--- src/rtl/ntt_stage_ctrl_pkg.sv ---
// Shared types and helpers for the NTT stage controller.
//   ctrl_state_e : controller FSM states
//   stage_mode_e : how this stage relates to the current ring length
//   classify_stage / pair_count_log2 : stage-mode and pair-count helpers
package ntt_stage_ctrl_pkg;

    // Width of the runtime log2 ring-length input.
    localparam int LEN_WIDTH = 4;

    typedef enum logic [1:0] {
        IDLE  = 2'd0,
        RUN_A = 2'd1,
        RUN_B = 2'd2,
        DRAIN = 2'd3
    } ctrl_state_e;

    typedef enum logic [1:0] {
        NORMAL  = 2'd0,
        LEADING = 2'd1,
        BYPASS  = 2'd2
    } stage_mode_e;

    // A stage at or beyond the ring length only copies data through; the
    // stage just below it is the first one that really transforms.
    function automatic stage_mode_e classify_stage(input int stage_num, input int log2_len);
        stage_mode_e mode;
        if (stage_num >= log2_len) begin
            mode = BYPASS;
        end else if (stage_num == log2_len - 1) begin
            mode = LEADING;
        end else begin
            mode = NORMAL;
        end
        return mode;
    endfunction

    // log2 of the number of line pairs per polynomial.
    function automatic int pair_count_log2(input int log2_len, input int line_log2);
        return log2_len - line_log2 - 1;
    endfunction

endpackage

--- src/rtl/ntt_ctrl_delay.sv ---
// Fixed-depth shift register that matches the butterfly pipeline latency.
//   clk, rst : clock, synchronous active-high clear of every stage
//   din      : word entering the pipeline
//   dout     : din delayed by exactly DEPTH cycles (registered)
module ntt_ctrl_delay #(
    parameter int WIDTH = 8,
    parameter int DEPTH = 6
) (
    input  logic             clk,
    input  logic             rst,
    input  logic [WIDTH-1:0] din,
    output logic [WIDTH-1:0] dout
);

    logic [WIDTH-1:0] pipe_r [DEPTH];

    // Shift the word one stage per cycle; reset empties every stage.
    always_ff @(posedge clk) begin
        if (rst) begin
            for (int i = 0; i < DEPTH; i++) begin
                pipe_r[i] <= '0;
            end
        end else begin
            pipe_r[0] <= din;
            for (int i = 1; i < DEPTH; i++) begin
                pipe_r[i] <= pipe_r[i-1];
            end
        end
    end

    assign dout = pipe_r[DEPTH-1];

endmodule

--- src/rtl/ntt_stage_ctrl.sv ---
// Address/control sequencer for one NTT stage over a two-polynomial ping-pong.
// Inputs : clk, rst (sync, active-high), log2_len, in_empty, out_full, rob_empty
// Outputs: in_addrA/in_addrB, poly_sel, bf_valid, bf_bypass, rou_addr (read side),
//          out_addrA/out_addrB, out_wen, out_poly_sel (write side, BF_LATENCY later),
//          in_rd_finish, out_wr_finish (completion pulses), busy.
module ntt_stage_ctrl
    import ntt_stage_ctrl_pkg::*;
#(
    parameter int LINE_SIZE    = 4,
    parameter int ADDR_WIDTH   = 9,
    parameter int STAGE_NUM    = 9,
    parameter int MAX_LOG2_LEN = 11,
    parameter int BF_LATENCY   = 6
) (
    input  logic                  clk,
    input  logic                  rst,
    input  logic [LEN_WIDTH-1:0]  log2_len,
    input  logic                  in_empty,
    input  logic                  out_full,
    input  logic                  rob_empty,
    output logic [ADDR_WIDTH-1:0] in_addrA,
    output logic [ADDR_WIDTH-1:0] in_addrB,
    output logic                  poly_sel,
    output logic                  bf_valid,
    output logic                  bf_bypass,
    output logic [ADDR_WIDTH-1:0] rou_addr,
    output logic [ADDR_WIDTH-1:0] out_addrA,
    output logic [ADDR_WIDTH-1:0] out_addrB,
    output logic                  out_wen,
    output logic                  out_poly_sel,
    output logic                  in_rd_finish,
    output logic                  out_wr_finish,
    output logic                  busy
);

    localparam int LINE_LOG2 = $clog2(LINE_SIZE);
    // Butterfly distance in lines for this stage.
    localparam int SL = STAGE_NUM - LINE_LOG2;
    localparam logic [ADDR_WIDTH-1:0] SL_STEP = ADDR_WIDTH'(32'd1 << SL);
    localparam logic [ADDR_WIDTH-1:0] SL_MASK = ADDR_WIDTH'((32'd1 << SL) - 32'd1);
    localparam logic [ADDR_WIDTH-1:0] ONE_A   = {{(ADDR_WIDTH-1){1'b0}}, 1'b1};
    // Delay word: {last, poly_sel, bf_valid, in_addrB, in_addrA}
    localparam int DLY_W = 2 * ADDR_WIDTH + 3;

    ctrl_state_e            state_r, state_n;
    stage_mode_e            mode_r, mode_in_s;
    logic [ADDR_WIDTH-1:0]  j_r, j_n;
    logic [ADDR_WIDTH-1:0]  p_last_r, p_last_s;
    int                     pl2_s;
    logic                   start_s, issue_s, last_pair_s;
    logic [ADDR_WIDTH-1:0]  addr_a_s, addr_b_s, rou_s;
    logic [ADDR_WIDTH-1:0]  in_addr_a_r, in_addr_b_r, rou_addr_r;
    logic                   poly_sel_r, bf_valid_r, bf_bypass_r, last_r;
    logic                   in_rd_finish_r, out_wr_finish_r, busy_r;
    logic [DLY_W-1:0]       dly_in_s, dly_out_s;
    logic                   dly_last_s;

    // Start qualification and per-transaction constants derived from the live length input.
    always_comb begin
        mode_in_s = classify_stage(STAGE_NUM, int'(log2_len));
        pl2_s     = pair_count_log2(int'(log2_len), LINE_LOG2);
        if (pl2_s < 0) begin
            p_last_s = '0;
        end else begin
            p_last_s = ADDR_WIDTH'((32'd1 << pl2_s) - 32'd1);
        end
        // The leading stage must also wait for reorder-buffer work.
        start_s = !in_empty && !out_full && ((mode_in_s != LEADING) || !rob_empty);
    end

    // Read-side address generation for the current pair index.
    always_comb begin
        issue_s     = (state_r == RUN_A) || (state_r == RUN_B);
        last_pair_s = (j_r == p_last_r);
        if (mode_r == BYPASS) begin
            addr_a_s = {j_r[ADDR_WIDTH-2:0], 1'b0};
            addr_b_s = {j_r[ADDR_WIDTH-2:0], 1'b1};
            rou_s    = '0;
        end else begin
            // Insert a zero at bit SL: pairs are (block base + offset, +2^SL).
            addr_a_s = ((j_r >> SL) << (SL + 1)) | (j_r & SL_MASK);
            addr_b_s = addr_a_s + SL_STEP;
            rou_s    = j_r & SL_MASK;
        end
    end

    // Next-state and pair-counter logic.
    always_comb begin
        state_n = state_r;
        j_n     = j_r;
        case (state_r)
            IDLE: begin
                j_n = '0;
                if (start_s) begin
                    state_n = RUN_A;
                end else begin
                    state_n = IDLE;
                end
            end
            RUN_A: begin
                if (last_pair_s) begin
                    state_n = RUN_B;
                    j_n     = '0;
                end else begin
                    j_n = j_r + ONE_A;
                end
            end
            RUN_B: begin
                if (last_pair_s) begin
                    state_n = DRAIN;
                    j_n     = '0;
                end else begin
                    j_n = j_r + ONE_A;
                end
            end
            DRAIN: begin
                // Leave as the final write emerges, so IDLE coincides with out_wr_finish.
                if (dly_last_s) begin
                    state_n = IDLE;
                end else begin
                    state_n = DRAIN;
                end
            end
            default: begin
                state_n = IDLE;
                j_n     = '0;
            end
        endcase
    end

    // State, counter and per-transaction latches (length is frozen on IDLE exit).
    always_ff @(posedge clk) begin
        if (rst) begin
            state_r  <= IDLE;
            j_r      <= '0;
            mode_r   <= NORMAL;
            p_last_r <= '0;
        end else begin
            state_r <= state_n;
            j_r     <= j_n;
            if ((state_r == IDLE) && start_s) begin
                mode_r   <= mode_in_s;
                p_last_r <= p_last_s;
            end
        end
    end

    // Registered read-side outputs and completion pulses.
    always_ff @(posedge clk) begin
        if (rst) begin
            in_addr_a_r     <= '0;
            in_addr_b_r     <= '0;
            rou_addr_r      <= '0;
            poly_sel_r      <= 1'b0;
            bf_valid_r      <= 1'b0;
            bf_bypass_r     <= 1'b0;
            last_r          <= 1'b0;
            in_rd_finish_r  <= 1'b0;
            out_wr_finish_r <= 1'b0;
            busy_r          <= 1'b0;
        end else begin
            in_addr_a_r     <= issue_s ? addr_a_s : '0;
            in_addr_b_r     <= issue_s ? addr_b_s : '0;
            rou_addr_r      <= issue_s ? rou_s : '0;
            poly_sel_r      <= (state_r == RUN_B);
            bf_valid_r      <= issue_s;
            bf_bypass_r     <= issue_s && (mode_r == BYPASS);
            last_r          <= (state_r == RUN_B) && last_pair_s;
            in_rd_finish_r  <= last_r;
            out_wr_finish_r <= dly_last_s;
            busy_r          <= (state_n != IDLE);
        end
    end

    assign dly_in_s = {last_r, poly_sel_r, bf_valid_r, in_addr_b_r, in_addr_a_r};

    ntt_ctrl_delay #(
        .WIDTH (DLY_W),
        .DEPTH (BF_LATENCY)
    ) u_delay (
        .clk  (clk),
        .rst  (rst),
        .din  (dly_in_s),
        .dout (dly_out_s)
    );

    assign dly_last_s    = dly_out_s[DLY_W-1];
    assign out_poly_sel  = dly_out_s[DLY_W-2];
    assign out_wen       = dly_out_s[DLY_W-3];
    assign out_addrB     = dly_out_s[2*ADDR_WIDTH-1:ADDR_WIDTH];
    assign out_addrA     = dly_out_s[ADDR_WIDTH-1:0];

    assign in_addrA      = in_addr_a_r;
    assign in_addrB      = in_addr_b_r;
    assign rou_addr      = rou_addr_r;
    assign poly_sel      = poly_sel_r;
    assign bf_valid      = bf_valid_r;
    assign bf_bypass     = bf_bypass_r;
    assign in_rd_finish  = in_rd_finish_r;
    assign out_wr_finish = out_wr_finish_r;
    assign busy          = busy_r;

endmodule

--- config.mk ---
export PLATFORM = ihp-sg13g2
export DESIGN_NAME = ntt_stage_ctrl
export DESIGN_NICKNAME = d
export VERILOG_FILES = /design/src/rtl/ntt_stage_ctrl_pkg.sv /design/src/rtl/ntt_ctrl_delay.sv /design/src/rtl/ntt_stage_ctrl.sv
export SDC_FILE = /design/constraint.sdc
export NUM_CORES = 1
export LEC_CHECK = 0
export BUFFER_PORTS_ARGS = -buffer_cell sg13g2_buf_2
export CELL_PAD_IN_SITES_DETAIL_PLACEMENT = 0
export CELL_PAD_IN_SITES_GLOBAL_PLACEMENT = 1
export CORE_MARGIN = 30
export CORE_UTILIZATION = 51
export CTS_CLUSTER_DIAMETER = 40
export DETAILED_ROUTE_END_ITERATION = 12
export PLACE_DENSITY = 0.95
export SLEW_MARGIN = 20
export SYNTH_ARGS = -nofsm -noshare
export SYNTH_HDL_FRONTEND = slang
export SYNTH_SLANG_ARGS = --single-unit
--- constraint.sdc ---
create_clock -name clk -period 2.2 [get_ports clk]
set_input_delay 0.44 -clock clk [delete_from_list [all_inputs] [get_ports clk]]
set_output_delay 0.44 -clock clk [all_outputs]
set_load 0.02 [all_outputs]
==> flow_summary.yaml, run 1 <==
outcome:
  outcome: "finished with violations"
  violations: "fanout limit"
global_route:
  via_count_of_the_first_global_routing_pass: 2978
  groute.usage.overall_pct: 4.958
  antenna_found_initial: 0
  maximum_number_of_pins_on_one_net_before_global_route_repair: 17
  grt-ovfl-total: 0
  grt_pass1_wl_mm: 20.47
worst_setup_path:
  critical_path.endpoint_type: "register"
  crit_arrival_ps: 1560
  worst_path_max_delay_cell: "dfrbpq_1"
  worst_path_largest_cell_delay_ps: 260
  worstPathCellList: "xor2_1 -> nor4_2 -> nand4_1 -> buf_1 -> o21ai_1 -> nor2b_1"
  timing.critical_path.required_ps: 2490
  crit_path_max_fanout: 7
  worst_setup_path_start_kind: "register"
  crit_type: "reg -> reg"
  critical_path.reg2reg.startpoint: "j_r[0]$_SDFFE_PP0P_"
  worstRegToRegCells: 6
  r2r_setup_slack_ps: 930
  r2r_end: "state_r[1]$_SDFF_PP0_"
drt:
  wl_metal3_mm: 4.755
  remaining_drc_errors: 0
  routed_wl_mm: 12.96
  average_vias_per_placed_instance: 4.598
  route.vias.total: 2869
  metal4_wirelength_um: 189
  antenna_left: 0
  wl_metal2_mm: 8.012
  avgRoutedWirePerCell_um: 20.76
  firstDrtPassIters: 4
  dr.first_iter.drc_count: 114
sta:
  worst-slew-pin-transition_ps: 324.9
  timing.final.crit_period_ps: 1275
  totalNegativeSetupSlack_ps: 0
  relSlewSlack_pct: 87.04
  worst_clock_skew_ps: 6.929
  hold_viol: 0
  achievable-frequency_ghz: 0.7844
  finalSetupViolations: 0
  number_of_max_fanout_violations_in_the_final_report: 1
  timing_max_transition_violations_final: 0
  grt_setup_unrepaired: "false"
  min_period_over_period_pct: 57.95
logic_synthesis:
  yosys-top-cells-area: "dfrbpq_1, nor2b_1, buf_1"
  synthCells: 411
  ys_ff_latch: 129
  syn-mean-instance-area_um2: 21.54
  syn-cell-area_um2: 8852
  post_synth_num_cell_types: 28
  yosys.area.top_type: "dfrbpq_1"
  synth_warnings: 2
  synth_top_area_share_pct: 71.39
  synth.yosys.seq_area_share_pct: 71.39
min_path:
  min_delay_startpoint: "rst"
  worst_min_delay_path_class: "in -> reg"
  worst_hold_path.endpoint: "poly_sel$_SDFF_PP0_"
  worstHoldPathCells: 2
finish:
  areaGrowthSynthToFinish_pct: 23.86
  multiInputGateArea_um2: 2092
  antennaDiodeCount: 0
  layout-drive-gt1-share_pct: 17.79
  fillers: 794
  most_frequent_cells_in_the_layout: "dfrbpq_1, tiehi, nor2b_1"
  layout.core_utilization_pct: 65.10
  ff_latch_area_um2: 6320
  final_nets: 634
clock_tree:
  cts_resized: 0
  postCtsSetupRepairBufs: 0
  ctsLongestPathBuffers: 3
  cts_inserted_buffers: 49
  worstSkewPairLatency_ps: 420
  clock-sinks: 129
  cts_htree_levels: 5
  hold_buffers: 0
  ctsRootBufferMaster: "buf_4"
  tritoncts: "built"
  cts.reportedPaths.clkPinSlew_ps: 40
floorplanning:
  dieArea_um2: 36770
  coreArea_um2: 16840
  start_util_pct: 52.56
  io_pins: 62
  num_rows: 34
  tap-cell-count: 0
  die-height_um: 191.8
  die_x_um: 191.8
power_and_ir_drop:
  power.static_leakage_uw: 0.4274
  total_power_uw: 5083
  power.density_cell_area_nw_per_um2: 463.6
  peak_vdd_ir_uv: 5387
placed_design:
  detailedPlacementHpwl_mm: 9.513
  place.port_buffers: 59
  gp_congestion: 0.5044
run:
  maxCapViolations: 0
flip-flops by register name, summed over array words and instances (netlist names):
signal	flops
busy	1
p_last_r	9
mode_r	2
poly_sel	1
u_delay.pipe_r	84
in_addrB	9
state_r	2
out_wr_finish	1
rou_addr	7
j_r	9
bf_valid	1
in_addrA	1
last_r	1
bf_bypass	1
cell usage after synthesis:
library cell	count
nand4_1	2
nor2_1	19
a21oi_1	21
and2_1	9
a221oi_1	1
nand2b_1	5
nand3_1	4
nand2_1	31
buf_1	45
mux2_2	1
nor2b_1	88
a22oi_1	1
buf_4	1
and3_1	1
xnor2_1	4
buf_8	2
xor2_1	11
or2_1	2
nand3b_1	1
tiehi	1
a21o_1	1
tielo	1
nor4_2	2
o21ai_1	9
inv_1	7
nor3_1	11
nor4_1	1
dfrbpq_1	129
worst max-delay path, delay by kind of cell (launching register included):
family	cells	cell delay (ps)
flip-flops	1	260
buffers and inverters	1	170
XOR/XNOR	1	120
AND/OR/NAND/NOR	3	460
AO/OA/AOI/OAI	1	140
per-layer routing:
layer   track usage [%]  share of wire (%)  vias up
Metal5                0                  0        -
Metal4                0                1.5        0
Metal3            6.710                 37       39
Metal2            13.93                 62     1152
Metal1                -                  -     1678
per-stage QoR:
stage	std cells	setup slack, ps	instance area (um2)	hold slack (ps)
CTS	624	925.9	10960	191.4
finish	624	925.1	10960	208.2
floorplan	540	1018	9789	246.4
global placement	574	852.8	10100	247.2
global route	624	831.5	10960	178.3
detailed placement	574	710.4	10100	248.9
cell type report:
| type | instances | share of cell area [%] |
|---|---|---|
| Clock buffer | 49 | 7.811 |
| Clock inverter | 1 | 0.04964 |
| Inverter | 7 | 0.3475 |
| Multi-Input combinational cell | 225 | 19.08 |
| Sequential cell | 129 | 57.64 |
| Tie cell | 131 | 8.671 |
| Timing Repair Buffer | 82 | 6.404 |
report_power, final:
group | total (uW) | internal, uW | switching [uW]
Clock | 1690 | 1080 | 611
Sequential | 3230 | 3220 | 14.9
Combinational | 164 | 53.3 | 110
worst max-delay path by stage:
stage,startpoint,end,cells after the start
3_3_place_gp,out_full,p_last_r[3]$_SDFFE_PP0P_,6
4_1_cts,state_r[1]$_SDFF_PP0_,p_last_r[3]$_SDFFE_PP0P_,5
5_1_grt,state_r[1]$_SDFF_PP0_,p_last_r[3]$_SDFFE_PP0P_,5
3_5_place_dp,out_full,p_last_r[3]$_SDFFE_PP0P_,6
6_report,j_r[0]$_SDFFE_PP0P_,state_r[1]$_SDFF_PP0_,6
2_1_floorplan,log2_len[3],p_last_r[4]$_SDFFE_PP0P_,6
logic make-up after synthesis:
| group | after synthesis | share of synthesized area, % |
|---|---|---|
| multiplexers | 1 | 0.2255 |
| XOR/XNOR | 15 | 2.460 |
| buffers and inverters | 55 | 4.817 |
| AND/OR/NAND/NOR | 176 | 17.44 |
| AO/OA/AOI/OAI | 33 | 3.504 |
| other | 2 | 0.1640 |
| flip-flops | 129 | 71.39 |
Power figures use the tool's default switching activity.
==> inputs of run 2 (changes only) <==
--- a/config.mk
+++ b/config.mk
@@ -5,14 +5,15 @@
 export SDC_FILE = /design/constraint.sdc
 export NUM_CORES = 1
 export LEC_CHECK = 0
+export ABC_AREA = 1
 export BUFFER_PORTS_ARGS = -buffer_cell sg13g2_buf_2
 export CELL_PAD_IN_SITES_DETAIL_PLACEMENT = 0
 export CELL_PAD_IN_SITES_GLOBAL_PLACEMENT = 1
 export CORE_MARGIN = 30
-export CORE_UTILIZATION = 51
+export CORE_UTILIZATION = 42
 export CTS_CLUSTER_DIAMETER = 40
 export DETAILED_ROUTE_END_ITERATION = 12
-export PLACE_DENSITY = 0.95
+export PLACE_DENSITY = 0.85
 export SLEW_MARGIN = 20
 export SYNTH_ARGS = -nofsm -noshare
 export SYNTH_HDL_FRONTEND = slang
==> constraint.sdc (replaced) <==
create_clock -name clk -period 1.1 [get_ports clk]
set_input_delay 0.22 -clock clk [delete_from_list [all_inputs] [get_ports clk]]
set_output_delay 0.22 -clock clk [all_outputs]
set_load 0.02 [all_outputs]
==> run 2 against run 1 <==
Synthesized cell count fell by 1.7%. Area after synthesis fell by 0.78%. Sequential share of layout area fell by 3.5 points. Clock-buffer cell count did not move. Largest cell class unchanged. Highest routed layer unchanged. Flip-flop and latch count did not move. Critical endpoint is now j_r[8]$_SDFFE_PP0P_. Cell count rose by 1.6%. The run still ends with fanout limit unresolved. Maximum frequency rose by 22%.
==> flow_summary.yaml, run 2 <==
worst_setup_path:
  critical_path.endpoint_type: "register"
  crit_arrival_ps: 1280
  timing.critical_path.buf_inv: 0
  worstRegToRegCells: 7
  worstPathCellList: "nand3_1 -> nor3_2 -> nand2_2 -> nor2_2 -> nand2b_2 -> xnor2_1 -> nor2_1"
  critical_path.top_delay_family: "simple AND/OR/NAND/NOR gates"
  worst_setup_path_start_kind: "register"
  crit_type: "reg -> reg"
  worst_path_largest_cell_delay_ps: 200
  worst_path_max_delay_cell: "dfrbpq_2"
  crit_path_max_fanout: 4
  stages_on_the_worst_setup_path: 7
  timing.critical_path.required_ps: 1330
drt:
  firstDrtPassIters: 6
  antenna_left: 0
  dr.first_iter.drc_count: 114
  average_vias_per_placed_instance: 4.360
  wl_metal2_mm: 8.073
  metal4_wirelength_um: 167
  routed_wl_mm: 12.45
  wl_metal3_mm: 4.212
  avgRoutedWirePerCell_um: 19.64
  remaining_drc_errors: 0
  route.vias.total: 2764
placed_design:
  detailedPlacementHpwl_mm: 9.166
  place.port_buffers: 59
  preCtsSetupSlack_ps: -53.10
  gp_congestion: 0.5165
logic_synthesis:
  synth.yosys.seq_area_share_pct: 71.95
  syn-cell-area_um2: 8784
  syn-mean-instance-area_um2: 21.74
  post_synth_num_cell_types: 26
  synth_warnings: 2
  ys_ff_latch: 129
  synth_top_area_share_pct: 71.95
  synthCells: 404
  synth_flop_cell: "dfrbpq_1"
  synth_most_common_cell: "dfrbpq_1"
  yosys.area.top_type: "dfrbpq_1"
  yosys-top-cells-area: "dfrbpq_1, nor2b_1, buf_1"
  most_instantiated_cells_after_synthesis: "dfrbpq_1, nor2b_1, buf_1"
power_and_ir_drop:
  p_switching_uw: 1890
  power_frac_clock_pct: 46.2
  power.density_cell_area_nw_per_um2: 1093
  power.static_leakage_uw: 0.6419
  seq_power_share_pct: 50.9
  share_comb_of_total_power_pct: 2.9
  total_power_uw: 12790
  power.switching_fraction_pct: 14.78
  cell_internal_pwr_uw: 10900
  peak_vdd_ir_uv: 8020
sta:
  timing_max_transition_violations_final: 0
  hold_viol: 0
  worst-slew-pin-transition_ps: 177.4
  timing.final.crit_period_ps: 1048
  finalSetupViolations: 0
  final.hold.worst_slack_ps: 81.08
  number_of_max_fanout_violations_in_the_final_report: 1
  achievable-frequency_ghz: 0.9540
  relSlewSlack_pct: 92.92
  setup_ws_ps: 51.78
  totalNegativeSetupSlack_ps: 0
  min_period_over_period_pct: 95.29
  worst_clock_skew_ps: 6.374
floorplanning:
  start_util_pct: 42.46
  tap-cell-count: 0
  coreArea_um2: 20680
  die-height_um: 204.6
  num_rows: 38
  io_pins: 62
  die_x_um: 204.6
  dieArea_um2: 41870
outcome:
  violations: "fanout limit"
  outcome: "finished with violations"
finish:
  antennaDiodeCount: 0
  final_nets: 644
  mostFrequentLayoutCell: "tiehi"
  layout-drive-gt1-share_pct: 22.08
  layout.core_utilization_pct: 56.55
  flip_flop_count_of_the_largest_register_all_copies_and_words_added: 84
  regMostFlops: "u_delay.pipe_r"
  areaGrowthSynthToFinish_pct: 33.17
  most_frequent_cells_in_the_layout: "tiehi, dfrbpq_1, nor2b_1"
clock_tree:
  ctsRootBufferMaster: "buf_8"
  cts_inserted_buffers: 49
  worstSkewPairLatency_ps: 360
  ctsLongestPathBuffers: 3
  cts.reportedPaths.clkPinSlew_ps: 20
  hold_buffers: 0
  cts_htree_levels: 5
  clock-sinks: 129
  tritoncts: "built"
global_route:
  grt_pass1_wl_mm: 19.25
  maximum_number_of_pins_on_one_net_before_global_route_repair: 17
  antenna_found_initial: 0
  grt-ovfl-total: 0
  via_count_of_the_first_global_routing_pass: 2813
  groute.usage.overall_pct: 4.101
min_path:
  worstHoldPathCells: 3
  worst_min_delay_path_class: "in -> reg"
run:
  maxCapViolations: 0
run 2: worst register-to-register path, delay by kind of cell (launching register included):
family | cells | stage delay [ps]
xor gates and xnor gates | 1 | 110
DFF | 1 | 200
and+or+nand+nor | 6 | 620
run 2: cells by family after synthesis:
| kind of cell | count (synthesis) | share of synthesized area (%) |
|---|---|---|
| other | 2 | 0.1653 |
| DFF | 129 | 71.95 |
| buffers and inverters | 61 | 5.288 |
| AOI/OAI and AO/OA | 30 | 3.408 |
| and+or+nand+nor | 169 | 17.04 |
| xor gates and xnor gates | 13 | 2.148 |
run 2: power by group through the flow:
stage	clock, uW	combinational [uW]	sequential [uW]
after floorplan	0	252	6560
after global placement	0	334	6550
after detailed placement	0	345	6550
after CTS	6020	348	6500
after global routing	6240	416	6510
final	5910	372	6510
run 2: timing repair:
item | in CTS | in global routing
setup buffers | 0 | 9
gates resized for setup | 1 | 8
pin swaps | 0 | 3
setup endpoints to repair | 5 | 12
run 2: routing by layer:
| layer | vias up | share of wire (%) | track usage [%] |
|---|---|---|---|
| Metal1 | 1676 | - | - |
| Metal2 | 1065 | 65 | 11.68 |
| Metal5 | - | 0 | 0 |
| Metal3 | 23 | 34 | 5.427 |
| Metal4 | 0 | 1.3 | 0 |
run 2: final timing paths:
check,start,end,slack (ps)
worst min register to register,u_delay.pipe_r[0][38]$_SDFF_PP0_,u_delay.pipe_r[0][59]$_SDFF_PP0_,250
worst max-delay path,j_r[0]$_SDFFE_PP0P_,j_r[8]$_SDFFE_PP0P_,50
worst max register to register,j_r[0]$_SDFFE_PP0P_,j_r[8]$_SDFFE_PP0P_,50
worst min-delay path,log2_len[3],p_last_r[8]$_SDFFE_PP0P_,80
run 2: cell type report:
class	count	area, um2
clock inverters	1	5.443
multi-input cells	212	2003
inverters	20	117.9
repair buffers	92	785.6
clock buffers	49	1504
flip-flops and latches	129	6330
tie cells	131	950.7
fillers	1065	8987
run 2: through the flow:
stage	cells	cell area, um2
after floorplan	533	9720
after CTS	625	11600
after detailed placement	575	10080
final	634	11700
after global placement	575	10080
after global routing	634	11700
==> inputs of run 3 (changes only) <==
--- a/config.mk
+++ b/config.mk
@@ -14,6 +14,7 @@
 export CTS_CLUSTER_DIAMETER = 40
 export DETAILED_ROUTE_END_ITERATION = 12
 export PLACE_DENSITY = 0.85
+export RECOVER_POWER = 25
 export SLEW_MARGIN = 20
 export SYNTH_ARGS = -nofsm -noshare
 export SYNTH_HDL_FRONTEND = slang
==> run 3 against run 2 <==
The run still ends with fanout limit unresolved. Non-clock buffer count did not move. Maximum frequency barely moved. Via count rose by 0.11%. Hold slack barely moved. Final area barely moved.
==> flow_summary.yaml, run 3 (synthesized netlist as in run 2, its figures left out) <==
worst_setup_path:
  critPathCapture: "j_r[8]$_SDFFE_PP0P_"
  worst_path_largest_cell_delay_ps: 200
  crit_type: "reg -> reg"
  timing.critical_path.buf_inv: 0
  critical_path.top_delay_family: "simple AND/OR/NAND/NOR gates"
  crit_arrival_ps: 1280
  timing.critical_path.required_ps: 1330
  worst_setup_path_start_kind: "register"
  worst_path_max_delay_cell: "dfrbpq_2"
  critPathLaunch: "j_r[0]$_SDFFE_PP0P_"
  critical_path.endpoint_type: "register"
  stages_on_the_worst_setup_path: 7
  worstRegToRegCells: 7
  worstPathCellList: "nand3_1 -> nor3_2 -> nand2_2 -> nor2_2 -> nand2b_2 -> xnor2_1 -> nor2_1"
  critical_path.reg2reg.startpoint: "j_r[0]$_SDFFE_PP0P_"
  r2r_setup_slack_ps: 50
  crit_path_max_fanout: 4
  r2r_end: "j_r[8]$_SDFFE_PP0P_"
power_and_ir_drop:
  share_comb_of_total_power_pct: 2.9
  power.static_leakage_uw: 0.6422
  power.switching_fraction_pct: 14.78
  seq_power_share_pct: 50.9
  power.density_cell_area_nw_per_um2: 1093
  p_switching_uw: 1890
  peak_vdd_ir_uv: 8020
  power_frac_clock_pct: 46.2
  cell_internal_pwr_uw: 10890
finish:
  flip_flop_count_of_the_largest_register_all_copies_and_words_added: 84
  most_frequent_cells_in_the_layout: "tiehi, dfrbpq_1, nor2b_1"
  areaGrowthSynthToFinish_pct: 33.15
  layout.core_utilization_pct: 56.54
  mostFrequentLayoutCell: "tiehi"
  regMostFlops: "u_delay.pipe_r"
  final_nets: 644
  antennaDiodeCount: 0
  layout-drive-gt1-share_pct: 21.92
floorplanning:
  dieArea_um2: 41870
  die_x_um: 204.6
  start_util_pct: 42.46
  die-height_um: 204.6
  tap-cell-count: 0
  num_rows: 38
  io_pins: 62
  coreArea_um2: 20680
drt:
  route.vias.total: 2767
  dr.first_iter.drc_count: 114
  wl_metal3_mm: 4.216
  routed_wl_mm: 12.45
  metal4_wirelength_um: 146
  antenna_left: 0
  highest-signal-layer: "Metal4"
  wl_metal2_mm: 8.090
  avgRoutedWirePerCell_um: 19.64
  remaining_drc_errors: 0
  firstDrtPassIters: 6
  average_vias_per_placed_instance: 4.364
run:
  maxCapViolations: 0
sta:
  number_of_max_fanout_violations_in_the_final_report: 1
  finalSetupViolations: 0
  relSlewSlack_pct: 92.92
  final.hold.worst_slack_ps: 81.09
  min_period_over_period_pct: 95.30
  achievable-frequency_ghz: 0.9539
  timing_max_transition_violations_final: 0
  worst-slew-pin-transition_ps: 177.5
  worst_clock_skew_ps: 6.374
  timing.final.crit_period_ps: 1048
  hold_viol: 0
global_route:
  via_count_of_the_first_global_routing_pass: 2813
  groute.usage.overall_pct: 4.101
  grt_pass1_wl_mm: 19.25
  antenna_found_initial: 0
  maximum_number_of_pins_on_one_net_before_global_route_repair: 17
  grt-ovfl-total: 0
clock_tree:
  clock-sinks: 129
  ctsRootBufferMaster: "buf_8"
  hold_buffers: 0
  cts_inserted_buffers: 49
  tritoncts: "built"
  ctsLongestPathBuffers: 3
  cts.reportedPaths.clkPinSlew_ps: 20
  worstSkewPairLatency_ps: 360
  cts_htree_levels: 5
min_path:
  worst_min_delay_path_class: "in -> reg"
placed_design:
  gp_congestion: 0.5165
  place.port_buffers: 59
  detailedPlacementHpwl_mm: 9.166
outcome:
  outcome: "finished with violations"
  violations: "fanout limit"
==> run 3: cell types whose count changed in the layout (fill, tap and decap cells not counted) <==
cell,delta
buf_2,-1
buf_1,+1
==> run 3: power groups by stage <==
stage	clock, uW	combinational [uW]	sequential (uW)
2_1_floorplan	0	252	6560
3_3_place_gp	0	334	6550
3_5_place_dp	0	345	6550
4_1_cts	6020	348	6500
5_1_grt	6240	416	6510
6_report	5910	371	6510
==> run 3: what timing repair did <==
action,in CTS,in global routing
endpoints found under the setup margin,5,12
pin swaps,0,3
setup buffers,0,9
resized for setup,1,8
==> run 3: final cells by class <==
cell class,instances,area [um2]
Tie cell,131,950.7
Inverter,20,117.9
Multi-Input combinational cell,212,2003
Fill cell,1064,8989
Clock inverter,1,5.443
Sequential cell,129,6330
Timing Repair Buffer,92,783.8
Clock buffer,49,1504
==> run 3: metrics by stage <==
step | setup TNS (ps) | setup WS [ps] | cell area [um2] | power, uW | std cells
2_1_floorplan | 0 | 176.9 | 9720 | 6809 | 533
3_3_place_gp | 0 | 0.6234 | 10080 | 6884 | 575
3_5_place_dp | -214.6 | -53.10 | 10080 | 6896 | 575
4_1_cts | 0 | 4.062 | 11600 | 12870 | 625
5_1_grt | -22.83 | -20.24 | 11700 | 13160 | 634
6_report | 0 | 51.72 | 11700 | 12790 | 634
==> run 3: tightest hold or removal path, cell delays in order <==
cell     delay [ps]
buf_2            70
nand3_1          40
a21oi_1          70
==> run 3: how the worst min path moves through the flow <==
stage                                     startpoint                           endpoint  slack (ps)  depth (start not counted)
global route                             log2_len[3]           p_last_r[4]$_SDFFE_PP0P_          60                          3
detailed placement  u_delay.pipe_r[0][42]$_SDFF_PP0_   u_delay.pipe_r[0][63]$_SDFF_PP0_         250                          1
finish                                   log2_len[3]           p_last_r[8]$_SDFFE_PP0P_          80                          3
global placement    u_delay.pipe_r[0][35]$_SDFF_PP0_   u_delay.pipe_r[0][56]$_SDFF_PP0_         250                          1
CTS                                      log2_len[2]           p_last_r[8]$_SDFFE_PP0P_          60                          3
floorplan           u_delay.pipe_r[0][79]$_SDFF_PP0_  u_delay.pipe_r[0][100]$_SDFF_PP0_         250                          1
==> run 3: metal layers <==
metal   vias up  track usage, %
Metal3       22           5.427
Metal2     1069           11.68
Metal5        -               0
Metal1     1676               -
Metal4        0               0
